[config.mk]
export PLATFORM = asap7
export DESIGN_NAME = bus_select_pipe_flat
export DESIGN_NICKNAME = d
export VERILOG_FILES = /design/src/rtl/bus_select_pipe_if.sv /design/src/rtl/bus_select_pipe.sv /design/src/flat_wrapper.sv
export SDC_FILE = /design/constraint.sdc
export NUM_CORES = 1
export LEC_CHECK = 0
export BUFFER_PORTS_ARGS = -buffer_cell BUFx2_ASAP7_75t_R
export CELL_PAD_IN_SITES_DETAIL_PLACEMENT = 1
export CELL_PAD_IN_SITES_GLOBAL_PLACEMENT = 1
export CORE_AREA = 0.5 0.5 27.9 28.1
export CORNER = BC
export DETAILED_ROUTE_END_ITERATION = 10
export DIE_AREA = 0 0 28.4 28.6
export GPL_TIMING_DRIVEN = 0
export PLACE_DENSITY_LB_ADDON = 0.1
export SKIP_CTS_REPAIR_TIMING = 1
export SLEW_MARGIN = 25
export SYNTH_ARGS = -nofsm -noshare
export SYNTH_HDL_FRONTEND = slang
export SYNTH_SLANG_ARGS = --single-unit
[constraint.sdc]
# times in ps, capacitances in fF
create_clock -name clock -period 660 [get_ports clock]
set_clock_uncertainty 5 [all_clocks]
set_input_delay 66 -clock clock [delete_from_list [all_inputs] [get_ports clock]]
set_output_delay 66 -clock clock [all_outputs]
set_load 2 [all_outputs]
[src/rtl/bus_select_pipe_if.sv]
// bus_select_pipe_if: groups the source-side and bus-side signals of bus_select_pipe.
//   master : drives src_data / src_out / conflict_clr, observes the bus outputs.
//   slave  : the selector itself.
// Signals:
//   src_data     NSRC*WIDTH  source words, source i at [i*WIDTH +: WIDTH]
//   src_out      NSRC        drive requests (expected one-hot or zero)
//   conflict_clr 1           clears the sticky conflict flag
//   bus_out      WIDTH       registered bus word
//   bus_valid    1           bus_out carries a driven word
//   bus_src      SEL_W       index of the driving source
//   conflict     1           sticky multi-hot flag
//   conflict_cnt 8           multi-hot cycle counter (only with BUS_CONFLICT_CNT_EN)
interface bus_select_pipe_if #(
  parameter int unsigned WIDTH = 32,
  parameter int unsigned NSRC  = 24
);
  localparam int unsigned SEL_W = $clog2(NSRC);

  logic [NSRC*WIDTH-1:0] src_data;
  logic [NSRC-1:0]       src_out;
  logic                  conflict_clr;
  logic [WIDTH-1:0]      bus_out;
  logic                  bus_valid;
  logic [SEL_W-1:0]      bus_src;
  logic                  conflict;
`ifdef BUS_CONFLICT_CNT_EN
  logic [7:0]            conflict_cnt;
`endif

  modport master (
    output src_data, src_out, conflict_clr,
    input  bus_out, bus_valid, bus_src,
`ifdef BUS_CONFLICT_CNT_EN
    input  conflict_cnt,
`endif
    input  conflict
  );

  modport slave (
    input  src_data, src_out, conflict_clr,
    output bus_out, bus_valid, bus_src,
`ifdef BUS_CONFLICT_CNT_EN
    output conflict_cnt,
`endif
    output conflict
  );
endinterface

[src/rtl/bus_select_pipe.sv]
// bus_select_pipe: registered priority selector driving the shared datapath bus.
//   Picks the lowest-index requesting source, registers its word onto the bus
//   (1-cycle latency), flags multi-hot requests in a sticky conflict bit and
//   optionally inserts a dead cycle when the bus owner changes.
// Ports:
//   clock  in  system clock, rising edge
//   clear  in  asynchronous active-high reset
//   bus    bus_select_pipe_if.slave (requests in, bus word / status out)
// Parameters: WIDTH, NSRC (>=2), HOLD_LAST (keep last word when idle),
//   TURNAROUND (dead cycle on owner change).
// Optional feature macro: BUS_CONFLICT_CNT_EN adds the 8-bit saturating
//   conflict_cnt output.
module bus_select_pipe #(
  parameter int unsigned WIDTH      = 32,
  parameter int unsigned NSRC       = 24,
  parameter int unsigned HOLD_LAST  = 1,
  parameter int unsigned TURNAROUND = 0
) (
  input logic              clock,
  input logic              clear,
  bus_select_pipe_if.slave bus
);
  localparam int unsigned SEL_W = $clog2(NSRC);

  typedef enum logic [1:0] {IDLE, DRIVE, TURN} state_t;

  state_t           state, state_next;
  logic [SEL_W-1:0] winner;
  logic [WIDTH-1:0] win_word;
  logic             req;
  logic             multi;
  logic             load;

  // Scan from the top down so the lowest set index is the last assignment.
  always_comb begin
    winner   = '0;
    win_word = bus.src_data[WIDTH-1:0];
    for (int unsigned i = NSRC; i > 0; i--) begin
      if (bus.src_out[i-1]) begin
        winner   = SEL_W'(i - 1);
        win_word = bus.src_data[(i-1)*WIDTH +: WIDTH];
      end
    end
  end

  assign req   = |bus.src_out;
  // Clearing the lowest set bit leaves something only if two or more were set.
  assign multi = |(bus.src_out & (bus.src_out - NSRC'(1)));

  // A request loads the bus unless it is an owner change in DRIVE with turnaround on.
  always_comb begin
    load       = 1'b0;
    state_next = IDLE;
    case (state)
      IDLE, TURN: begin
        load       = req;
        state_next = req ? DRIVE : IDLE;
      end
      DRIVE: begin
        if (!req) begin
          state_next = IDLE;
        end else if ((TURNAROUND != 0) && (winner != bus.bus_src)) begin
          state_next = TURN;
        end else begin
          load       = 1'b1;
          state_next = DRIVE;
        end
      end
      default: begin
        load       = 1'b0;
        state_next = IDLE;
      end
    endcase
  end

  always_ff @(posedge clock or posedge clear) begin
    if (clear) begin
      state <= IDLE;
    end else begin
      state <= state_next;
    end
  end

  // bus_src is only rewritten on a load, so TURN keeps showing the old owner.
  always_ff @(posedge clock or posedge clear) begin
    if (clear) begin
      bus.bus_out   <= '0;
      bus.bus_valid <= 1'b0;
      bus.bus_src   <= '0;
    end else if (load) begin
      bus.bus_out   <= win_word;
      bus.bus_valid <= 1'b1;
      bus.bus_src   <= winner;
    end else begin
      bus.bus_valid <= 1'b0;
      if (HOLD_LAST == 0) begin
        bus.bus_out <= '0;
      end
    end
  end

  always_ff @(posedge clock or posedge clear) begin
    if (clear) begin
      bus.conflict <= 1'b0;
    end else if (multi) begin
      bus.conflict <= 1'b1;
    end else if (bus.conflict_clr) begin
      bus.conflict <= 1'b0;
    end
  end

`ifdef BUS_CONFLICT_CNT_EN
  always_ff @(posedge clock or posedge clear) begin
    if (clear) begin
      bus.conflict_cnt <= '0;
    end else if (bus.conflict_clr) begin
      bus.conflict_cnt <= '0;
    end else if (multi && (bus.conflict_cnt != 8'hFF)) begin
      bus.conflict_cnt <= bus.conflict_cnt + 8'd1;
    end
  end
`endif
endmodule

[src/flat_wrapper.sv]
// flat-port wrapper written by rule: the top's interface ports become plain ports
module bus_select_pipe_flat 
#(
  parameter int unsigned WIDTH      = 32,
  parameter int unsigned NSRC       = 24,
  parameter int unsigned HOLD_LAST  = 1,
  parameter int unsigned TURNAROUND = 0
)
  (clock, clear, bus_src_data, bus_src_out, bus_conflict_clr, bus_bus_out, bus_bus_valid, bus_bus_src, bus_conflict);
  bus_select_pipe_if #(.WIDTH(WIDTH), .NSRC(NSRC)) bus_i ();
  input logic clock;
  input logic clear;
  input wire logic [$bits(bus_i.src_data)-1:0] bus_src_data;
  input wire logic [$bits(bus_i.src_out)-1:0] bus_src_out;
  input wire logic [$bits(bus_i.conflict_clr)-1:0] bus_conflict_clr;
  output wire logic [$bits(bus_i.bus_out)-1:0] bus_bus_out;
  output wire logic [$bits(bus_i.bus_valid)-1:0] bus_bus_valid;
  output wire logic [$bits(bus_i.bus_src)-1:0] bus_bus_src;
  output wire logic [$bits(bus_i.conflict)-1:0] bus_conflict;
  assign bus_i.src_data = bus_src_data;
  assign bus_i.src_out = bus_src_out;
  assign bus_i.conflict_clr = bus_conflict_clr;
  assign bus_bus_out = bus_i.bus_out;
  assign bus_bus_valid = bus_i.bus_valid;
  assign bus_bus_src = bus_i.bus_src;
  assign bus_conflict = bus_i.conflict;
  bus_select_pipe #(.WIDTH(WIDTH), .NSRC(NSRC), .HOLD_LAST(HOLD_LAST), .TURNAROUND(TURNAROUND)) u_core (.clock(clock), .clear(clear), .bus(bus_i));
endmodule
==> metrics, run 1 <==
outcome finished clean; routed wl M3 4.053 mm; Synth-to-Final Area Change 48.99%; maximum vdd drop 0.001337 V; CP max stage delay 33 ps; fmax 3.709 GHz; clock sink total 39; setup TNS 0 ps; critical path depth 9; MaxCap Viol Count 0; WL M2 4.020 mm; clk slew on worst S/H paths 15 ps; port buffer count 826; share of layout cells above drive strength 1 0.5814; Final Setup Violations 0; GRT Util Overall 0.1475; Min-Delay Startpoint u_core.bus.bus_src[1]; Cell Rows 102; Slew @ Worst Pin 171.8 ps; die area 812.2 µm²; DP HPWL 9.187 mm; final instance area 214.8 µm²; Syn Area/Cell 0.1082 µm²; Post-DRT Antenna Nets 0; Initial Utilization 0.1916; PD cells 2554 nW/µm²; crit end category flop; worst r2r path cells 4; drt drc 0; placed inst area 213.6 µm²; register area share after synthesis 0.1025; clk root buf BUFx8; Vias per Instance 8.141; WHS Path Cells 1; RSZ-0062 raised after global routing no; WS Path Type in -> reg; Ys Warns 1; cells after synthesis 1,333; initial drt markers 594; Total Wirelength 10.46 mm; Vias 20,030; maximum number of pins on one net before global-route repair 40; worst-case clock buffer depth 2; Min-Delay Path Class reg -> reg; reg2reg start u_core.bus.conflict; Tmin final 269.6 ps; final hold slack 34.27 ps; commonest non-fill, non-tap cell in the layout BUFx2; max_slew headroom 0.4632; CTS tree done; Leak 112.3 nW; CTS H-tree lvls 2; first-pass GRT wire length 13.74 mm; GPL Wtd Cong 0.6470; critical path arrival 298 ps; ANT cells 0; final core utilization 0.2855; Remaining Overflow, GRT 0; CTS buffer count 5; Tcrit/Tclk final 0.4085; CP required 689 ps; Pwr Total 0.5488 mW; CORE AREA 752.5 µm²; drt pass-1 iters 4; synthesized area 144.2 µm²; wire length per cell 4.249 µm; Distinct cells, synth 31; Final nets 2,999; Die Span Y 28.60 µm; vias in the first global route 19,200; Die Wd 28.40 µm; crit-path cells BUFx2 -> INVx1 -> BUFx2 -> OA211x2 -> OA211x2 -> OR4x1 -> AO21x1 -> AO21x1 -> AO32x1; CP max FO 10; slowest CP cell OA211x2; CP Launch Type primary input; #FFs+latches synth 39; fin. max-slew vios 0; delay-heaviest family, CP compound AO/OA/AOI/OAI gates; Worst Path Buf+Inv 3; clock insertion delay at the later pin of the skew report 38 ps; most frequent cells in the layout 969 x BUFx2, 162 x AO221x1, 156 x INVx1, 134 x OA21x2, 103 x AO21x1; CP startpoint bus_src_out[19]; Ports 834; DR WL M4 1.265 mm; Hold Vio Cnt, Final 0
==> power by group <==
part	total [mW]	internal (mW)	switching, mW
Clock	0.0855	0.0466	0.0389
Sequential	0.0857	0.0796	0.00617
Combinational	0.378	0.199	0.178
Total	0.549	0.325	0.223
==> per-layer routing <==
layer	track usage	part of all wire
M6	0	0.000096
M2	0.3260	0.38
M3	0.2457	0.39
M4	0.07110	0.12
M5	0.09248	0.11
M7	0	0.00019
==> worst reg2reg max path: cells and delay by family, from the launching register on <==
kind                   cells  stage delay [ps]
AOI/OAI and AO/OA          1               22
DFF                        1               40
and+or+nand+nor            2               61
buffers and inverters      1               11
==> stage by stage <==
step	cells	worst slack [ps]
after floorplan	1371	395.5
after global placement	2453	348.6
after detailed placement	2453	345.2
after CTS	2461	386.6
after global routing	2461	381.3
final	2461	390.4
==> sequential cells by signal, summed over array words and instances, names as in the netlist <==
signal / count
u_core.bus.bus_out: 32
u_core.bus.bus_src: 5
u_core.bus.bus_valid: 1
u_core.bus.conflict: 1
==> layout make-up <==
class                   instances  area [µm²]
clock buffers                   6       1.108
well taps                     256       7.465
flip-flops and latches         39       14.78
clock inverters                 2      0.1750
inverters                     159       7.042
multi-input cells             979       110.8
repair buffers                826       60.22
tie cells                      39       1.706
fillers                      4700       537.7
plain buffers                 155       11.53
==> worst paths after layout <==
path	endpoint	slack [ps]
hold / removal	u_core.bus.bus_src[1]	34
min in group asynchronous	u_core.bus.bus_out[7]	47
hold reg to reg	u_core.bus.bus_src[1]	34
setup / recovery	u_core.bus.bus_out[29]	390
setup reg to reg	u_core.bus.conflict	518
max in group asynchronous	u_core.bus.bus_out[19]	560
==> Yosys cell counts <==
master         n  area, µm²
TIEHIx1        1    0.04374
OA21x2       134      13.68
MAJx2          3     0.3937
AOI21x1       66      7.698
OAI22x1        3     0.4374
AO32x1        32      3.732
BUFx6f         1     0.1458
INVx4          1    0.08748
AO221x1      162      23.62
OR3x1         71      6.211
DFFASRHQNx1   39      14.78
OA22x2         2     0.2916
NOR3x2         1     0.2916
AND3x1         2     0.1750
AND4x2         1     0.1166
OR4x1         71      7.246
INVx1        157      6.867
OR2x2         10     0.8748
OR5x1          1     0.1166
AO22x1        98      12.86
INVx3          1    0.07290
OA33x2         1     0.1458
NOR2x1        14      1.225
OAI21x1        1     0.1166
AO21x1       103      9.010
BUFx3         11     0.9623
AOI22x1       32      4.666
BUFx2        143      10.42
AND2x2        37      3.237
OA211x2      101      11.78
NAND2x1       33      2.887
==> cell families after synthesis <==
group	after synthesis	share of synthesized area
other	1	0.0003033
buffers and inverters	314	0.1287
AO/OA/AOI/OAI	735	0.6105
AND/OR/NAND/NOR	241	0.1552
adder cells (fa/ha/maj)	3	0.002730
flip-flops	39	0.1025
Power figures use the tool's default switching activity.
==> inputs of run 2 (changes only) <==
--- a/config.mk
+++ b/config.mk
@@ -8,10 +8,10 @@
 export BUFFER_PORTS_ARGS = -buffer_cell BUFx2_ASAP7_75t_R
 export CELL_PAD_IN_SITES_DETAIL_PLACEMENT = 1
 export CELL_PAD_IN_SITES_GLOBAL_PLACEMENT = 1
-export CORE_AREA = 0.5 0.5 27.9 28.1
+export CORE_AREA = 0.5 0.5 28.4 28.6
 export CORNER = BC
 export DETAILED_ROUTE_END_ITERATION = 10
-export DIE_AREA = 0 0 28.4 28.6
+export DIE_AREA = 0 0 28.9 29.1
 export GPL_TIMING_DRIVEN = 0
 export PLACE_DENSITY_LB_ADDON = 0.1
 export SKIP_CTS_REPAIR_TIMING = 1
==> constraint.sdc (replaced) <==
# times in ps, capacitances in fF
create_clock -name clock -period 250 [get_ports clock]
set_clock_uncertainty 5 [all_clocks]
set_input_delay 25 -clock clock [delete_from_list [all_inputs] [get_ports clock]]
set_output_delay 25 -clock clock [all_outputs]
set_load 2 [all_outputs]
==> metrics, run 2 (synthesis results as in run 1) <==
outcome finished clean; Post-DRT Antenna Nets 0; CTS buffer count 5; Gate power share 0.689; Vias 20,130; max_slew headroom 0.4778; Die Wd 28.90 µm; GRT Util Overall 0.1461; clock insertion delay at the later pin of the skew report 37 ps; clk root buf BUFx8; Remaining Overflow, GRT 0; power share of the clock group 0.155; Largest register FFs 32; delay-heaviest family, CP compound AO/OA/AOI/OAI gates; vias in the first global route 18,960; Sw Ratio 0.4067; Cell Rows 103; GPL Wtd Cong 0.6571; maximum vdd drop 0.003279 V; DP HPWL 9.375 mm; Psw 0.5885 mW; ANT cells 0; Seq pwr share 0.156; largest register by flop count u_core.bus.bus_out; Vias per Instance 8.172; CP max FO 10; Worst Path Buf+Inv 3; worst-case clock buffer depth 2; Final nets 2,999; Die Span Y 29.10 µm; CTS H-tree lvls 2; CP required 278 ps; most frequent cells in the layout 969 x BUFx2, 162 x AO221x1, 156 x INVx1, 134 x OA21x2, 103 x AO21x1; share of layout cells above drive strength 1 0.5814; fin cells 2,463; Pwr Total 1.447 mW; critical path arrival 259 ps; Slew @ Worst Pin 167.1 ps; Min-Delay Path Class in -> async; Leak 112.3 nW; slowest CP cell OA211x2; CTS tree done; die area 841.0 µm²; CORE AREA 773.4 µm²; final instance area 214.9 µm²; Initial Utilization 0.1864; CP max stage delay 31 ps; RSZ-0062 raised after global routing no; port buffer count 826; Tmin final 231.2 ps; WS Path Type in -> reg; initial drt markers 492; clk slew on worst S/H paths 13 ps; clock sink total 39; wire length per cell 4.339 µm; maximum number of pins on one net before global-route repair 40; commonest non-fill, non-tap cell in the layout BUFx2; first-pass GRT wire length 14.08 mm; Final Setup Violations 0; Total Wirelength 10.69 mm; Hold Vio Cnt, Final 0; cell-internal power 0.8585 mW; crit end category flop; crit-path cells BUFx2 -> INVx1 -> BUFx2 -> OA211x2 -> OA211x2 -> OR4x1 -> AO21x1 -> AO21x1 -> AO32x1; Synth-to-Final Area Change 49.03%; PD cells 6734 nW/µm²; placed insts 2,455; drt drc 0; placed inst area 213.6 µm²; MaxCap Viol Count 0; fin. max-slew vios 0; largest registers u_core.bus.bus_out: 32 flops, u_core.bus.bus_src: 5 flops; drt pass-1 iters 6; Ports 834; Tcrit/Tclk final 0.9248; CP Launch Type primary input; fmax 4.325 GHz
-- run 2: per-layer routing --
| metal | routed length (µm) | GRT usage |
|---|---|---|
| M2 | 4040 | 0.3148 |
| M5 | 1136 | 0.09227 |
| M6 | 38 | 0.003175 |
| M4 | 1282 | 0.07469 |
| M7 | 11 | 0.001377 |
| M3 | 4177 | 0.2442 |
-- run 2: final timing paths --
kind	cells past startpoint	endpoint	from	slack [ps]
setup reg to reg	4	u_core.bus.conflict	u_core.bus.conflict	112
min in group clock	4	u_core.bus.bus_out[17]	bus_src_data[145]	9
setup / recovery	9	u_core.bus.bus_out[31]	bus_src_out[19]	19
hold / removal	2	u_core.bus.bus_out[7]	clear	6
max in group asynchronous	2	u_core.bus.bus_out[23]	clear	193
hold reg to reg	1	u_core.bus.bus_src[1]	u_core.bus.bus_src[1]	35
-- run 2: worst register-to-register path, delay by kind of cell, from the launching register on --
kind | cells | stage delay (ps)
AOI/OAI and AO/OA | 1 | 21
and+or+nand+nor | 2 | 59
buffers and inverters | 1 | 10
DFF | 1 | 40
-- run 2: metrics by stage --
step	hold slack, ps	setup WS (ps)	utilization	TNS [ps]
finish	6.244	18.80	0.2779	0
global route	7.432	6.027	0.2779	0
CTS	7.264	16.36	0.2779	0
detailed placement	34.04	-25.12	0.2762	-463.9
global placement	34.05	-24.09	0.2762	-454.0
floorplan	28.40	26.52	-	0
-- run 2: power groups by stage --
stage	clock, mW	sequential, mW	combinational, mW
after floorplan	0	0.229	0.551
after global placement	0	0.231	0.992
after detailed placement	0	0.231	0.995
after CTS	0.227	0.227	0.998
after global routing	0.235	0.228	1.04
final	0.224	0.226	0.997
-- run 2: layout make-up --
| class | count | area (µm²) |
|---|---|---|
| buffer | 155 | 11.53 |
| clock buffer | 6 | 1.108 |
| clock inverter | 2 | 0.1750 |
| fill | 4817 | 558.5 |
| inverter | 159 | 7.042 |
| multi-input combinational | 979 | 110.8 |
| sequential | 39 | 14.78 |
| tap | 258 | 7.523 |
| tie | 39 | 1.706 |
| timing repair buffer | 826 | 60.22 |
==> inputs of run 3 (changes only) <==
--- a/config.mk
+++ b/config.mk
@@ -14,6 +14,7 @@
 export DIE_AREA = 0 0 28.9 29.1
 export GPL_TIMING_DRIVEN = 0
 export PLACE_DENSITY_LB_ADDON = 0.1
+export RECOVER_POWER = 25
 export SKIP_CTS_REPAIR_TIMING = 1
 export SLEW_MARGIN = 25
 export SYNTH_ARGS = -nofsm -noshare
==> metrics, run 3 (synthesis results as in run 1) <==
DR WL M4 1.282 mm; Seq pwr share 0.157; clk root buf BUFx8; Final Setup Violations 0; GPL Wtd Cong 0.6571; Slew @ Worst Pin 292.8 ps; worst r2r path cells 4; CP required 278 ps; Total Wirelength 10.69 mm; clock insertion delay at the later pin of the skew report 37 ps; Post-DRT Antenna Nets 0; cell-internal power 0.8589 mW; Place WS -25.12 ps; worst-case clock buffer depth 2; clk slew on worst S/H paths 15 ps; fmax 4.325 GHz; MaxCap Viol Count 0; Sw Ratio 0.4065; Psw 0.5884 mW; CTS buffer count 5; Tmin final 231.2 ps; largest register by flop count u_core.bus.bus_out; initial drt markers 492; Die Span Y 29.10 µm; Final nets 2,999; CTS tree done; drt pass-1 iters 6; Reg2Reg Setup Slack 112 ps; CP max FO 10; largest registers u_core.bus.bus_out: 32 flops, u_core.bus.bus_src: 5 flops; Cell Rows 103; CORE AREA 773.4 µm²; DP HPWL 9.375 mm; RSZ-0062 raised after global routing no; share of layout cells above drive strength 1 0.5810; Synth-to-Final Area Change 49.02%; placed insts 2,455; reg2reg start u_core.bus.conflict; power share of the clock group 0.155; setup ws final 18.80 ps; wire length per cell 4.339 µm; die area 841.0 µm²; crit end category flop; placed inst area 213.6 µm²; Reg-to-Reg End u_core.bus.conflict; crit-path cells BUFx2 -> INVx1 -> BUFx2 -> OA211x2 -> OA211x2 -> OR4x1 -> AO21x1 -> AO21x1 -> AO32x1; PD cells 6736 nW/µm²; Leak 112.3 nW; CP max stage delay 31 ps; fin cells 2,463; most frequent cells in the layout 969 x BUFx2, 162 x AO221x1, 157 x INVx1, 134 x OA21x2, 103 x AO21x1; slowest CP cell OA211x2; Remaining Overflow, GRT 0; maximum vdd drop 0.003279 V; Hold Vio Cnt, Final 0; WL M2 4.040 mm; Initial Utilization 0.1864; first-pass GRT wire length 14.08 mm; WS Path Type in -> reg; drt drc 0; Ports 834; maximum number of pins on one net before global-route repair 40; final core utilization 0.2778; Vias per Instance 8.172; Gate power share 0.689; Die Wd 28.90 µm; Largest register FFs 32; Hold Path End u_core.bus.bus_out[17]; ANT cells 0; CP Launch Type primary input; clock sink total 39; critical path arrival 259 ps; Pwr Total 1.447 mW; port buffer count 826; Min-Delay Path Class in -> reg; CTS H-tree lvls 2; Min-Delay Startpoint bus_src_data[145]; max_slew headroom 0.08510; fin. max-slew vios 0; GRT Util Overall 0.1461; WHS Path Cells 4; vias in the first global route 18,960; Vias 20,130; routed wl M3 4.177 mm; outcome finished clean; final instance area 214.9 µm²; commonest non-fill, non-tap cell in the layout BUFx2; Tcrit/Tclk final 0.9248
-- run 3: worst max-delay path by stage --
stage | slack, ps | start | end | cells after the start
final | 19 | bus_src_out[19] | u_core.bus.bus_out[31] | 9
after floorplan | 27 | bus_src_out[14] | u_core.bus.bus_out[30] | 9
after global placement | -24 | bus_src_out[23] | u_core.bus.bus_out[0] | 9
after detailed placement | -25 | bus_src_out[19] | u_core.bus.bus_out[31] | 9
after CTS | 16 | bus_src_out[19] | u_core.bus.bus_out[31] | 9
after global routing | 6 | bus_src_out[23] | u_core.bus.bus_out[31] | 9
-- run 3: power by group through the flow --
stage                     clock network, mW  logic, mW  registers (mW)
after global placement                    0      0.992           0.231
after CTS                             0.227      0.998           0.227
after global routing                  0.235       1.04           0.228
after detailed placement                  0      0.995           0.231
after floorplan                           0      0.551           0.229
final                                 0.224      0.997           0.227
-- run 3: critical path: cells and delay by family --
kind	cells	cell delay [ps]
AO/OA/AOI/OAI	5	123
buffers and inverters	3	74
AND/OR/NAND/NOR	1	27
-- run 3: layout make-up --
class	instances	area (µm²)
fill	4816	558.5
multi-input combinational	979	110.8
timing repair buffer	826	60.22
sequential	39	14.78
buffer	155	11.53
tap	258	7.523
inverter	159	7.028
tie	39	1.706
clock buffer	6	1.108
clock inverter	2	0.1750
-- run 3: routing by layer --
layer  track usage  up-vias  part of all wire
M1               -     6971                 -
M2          0.3148    10720              0.38
M3          0.2442     1771              0.39
M4         0.07469      650              0.12
M5         0.09227       14              0.11
M6        0.003175        2            0.0036
M7        0.001377        -            0.0010
-- run 3: metrics by stage --
step	TNS [ps]	hold WS, ps
2_1_floorplan	0	28.40
3_3_place_gp	-454.0	34.05
3_5_place_dp	-463.9	34.04
4_1_cts	0	7.264
5_1_grt	0	7.432
6_report	0	9.241
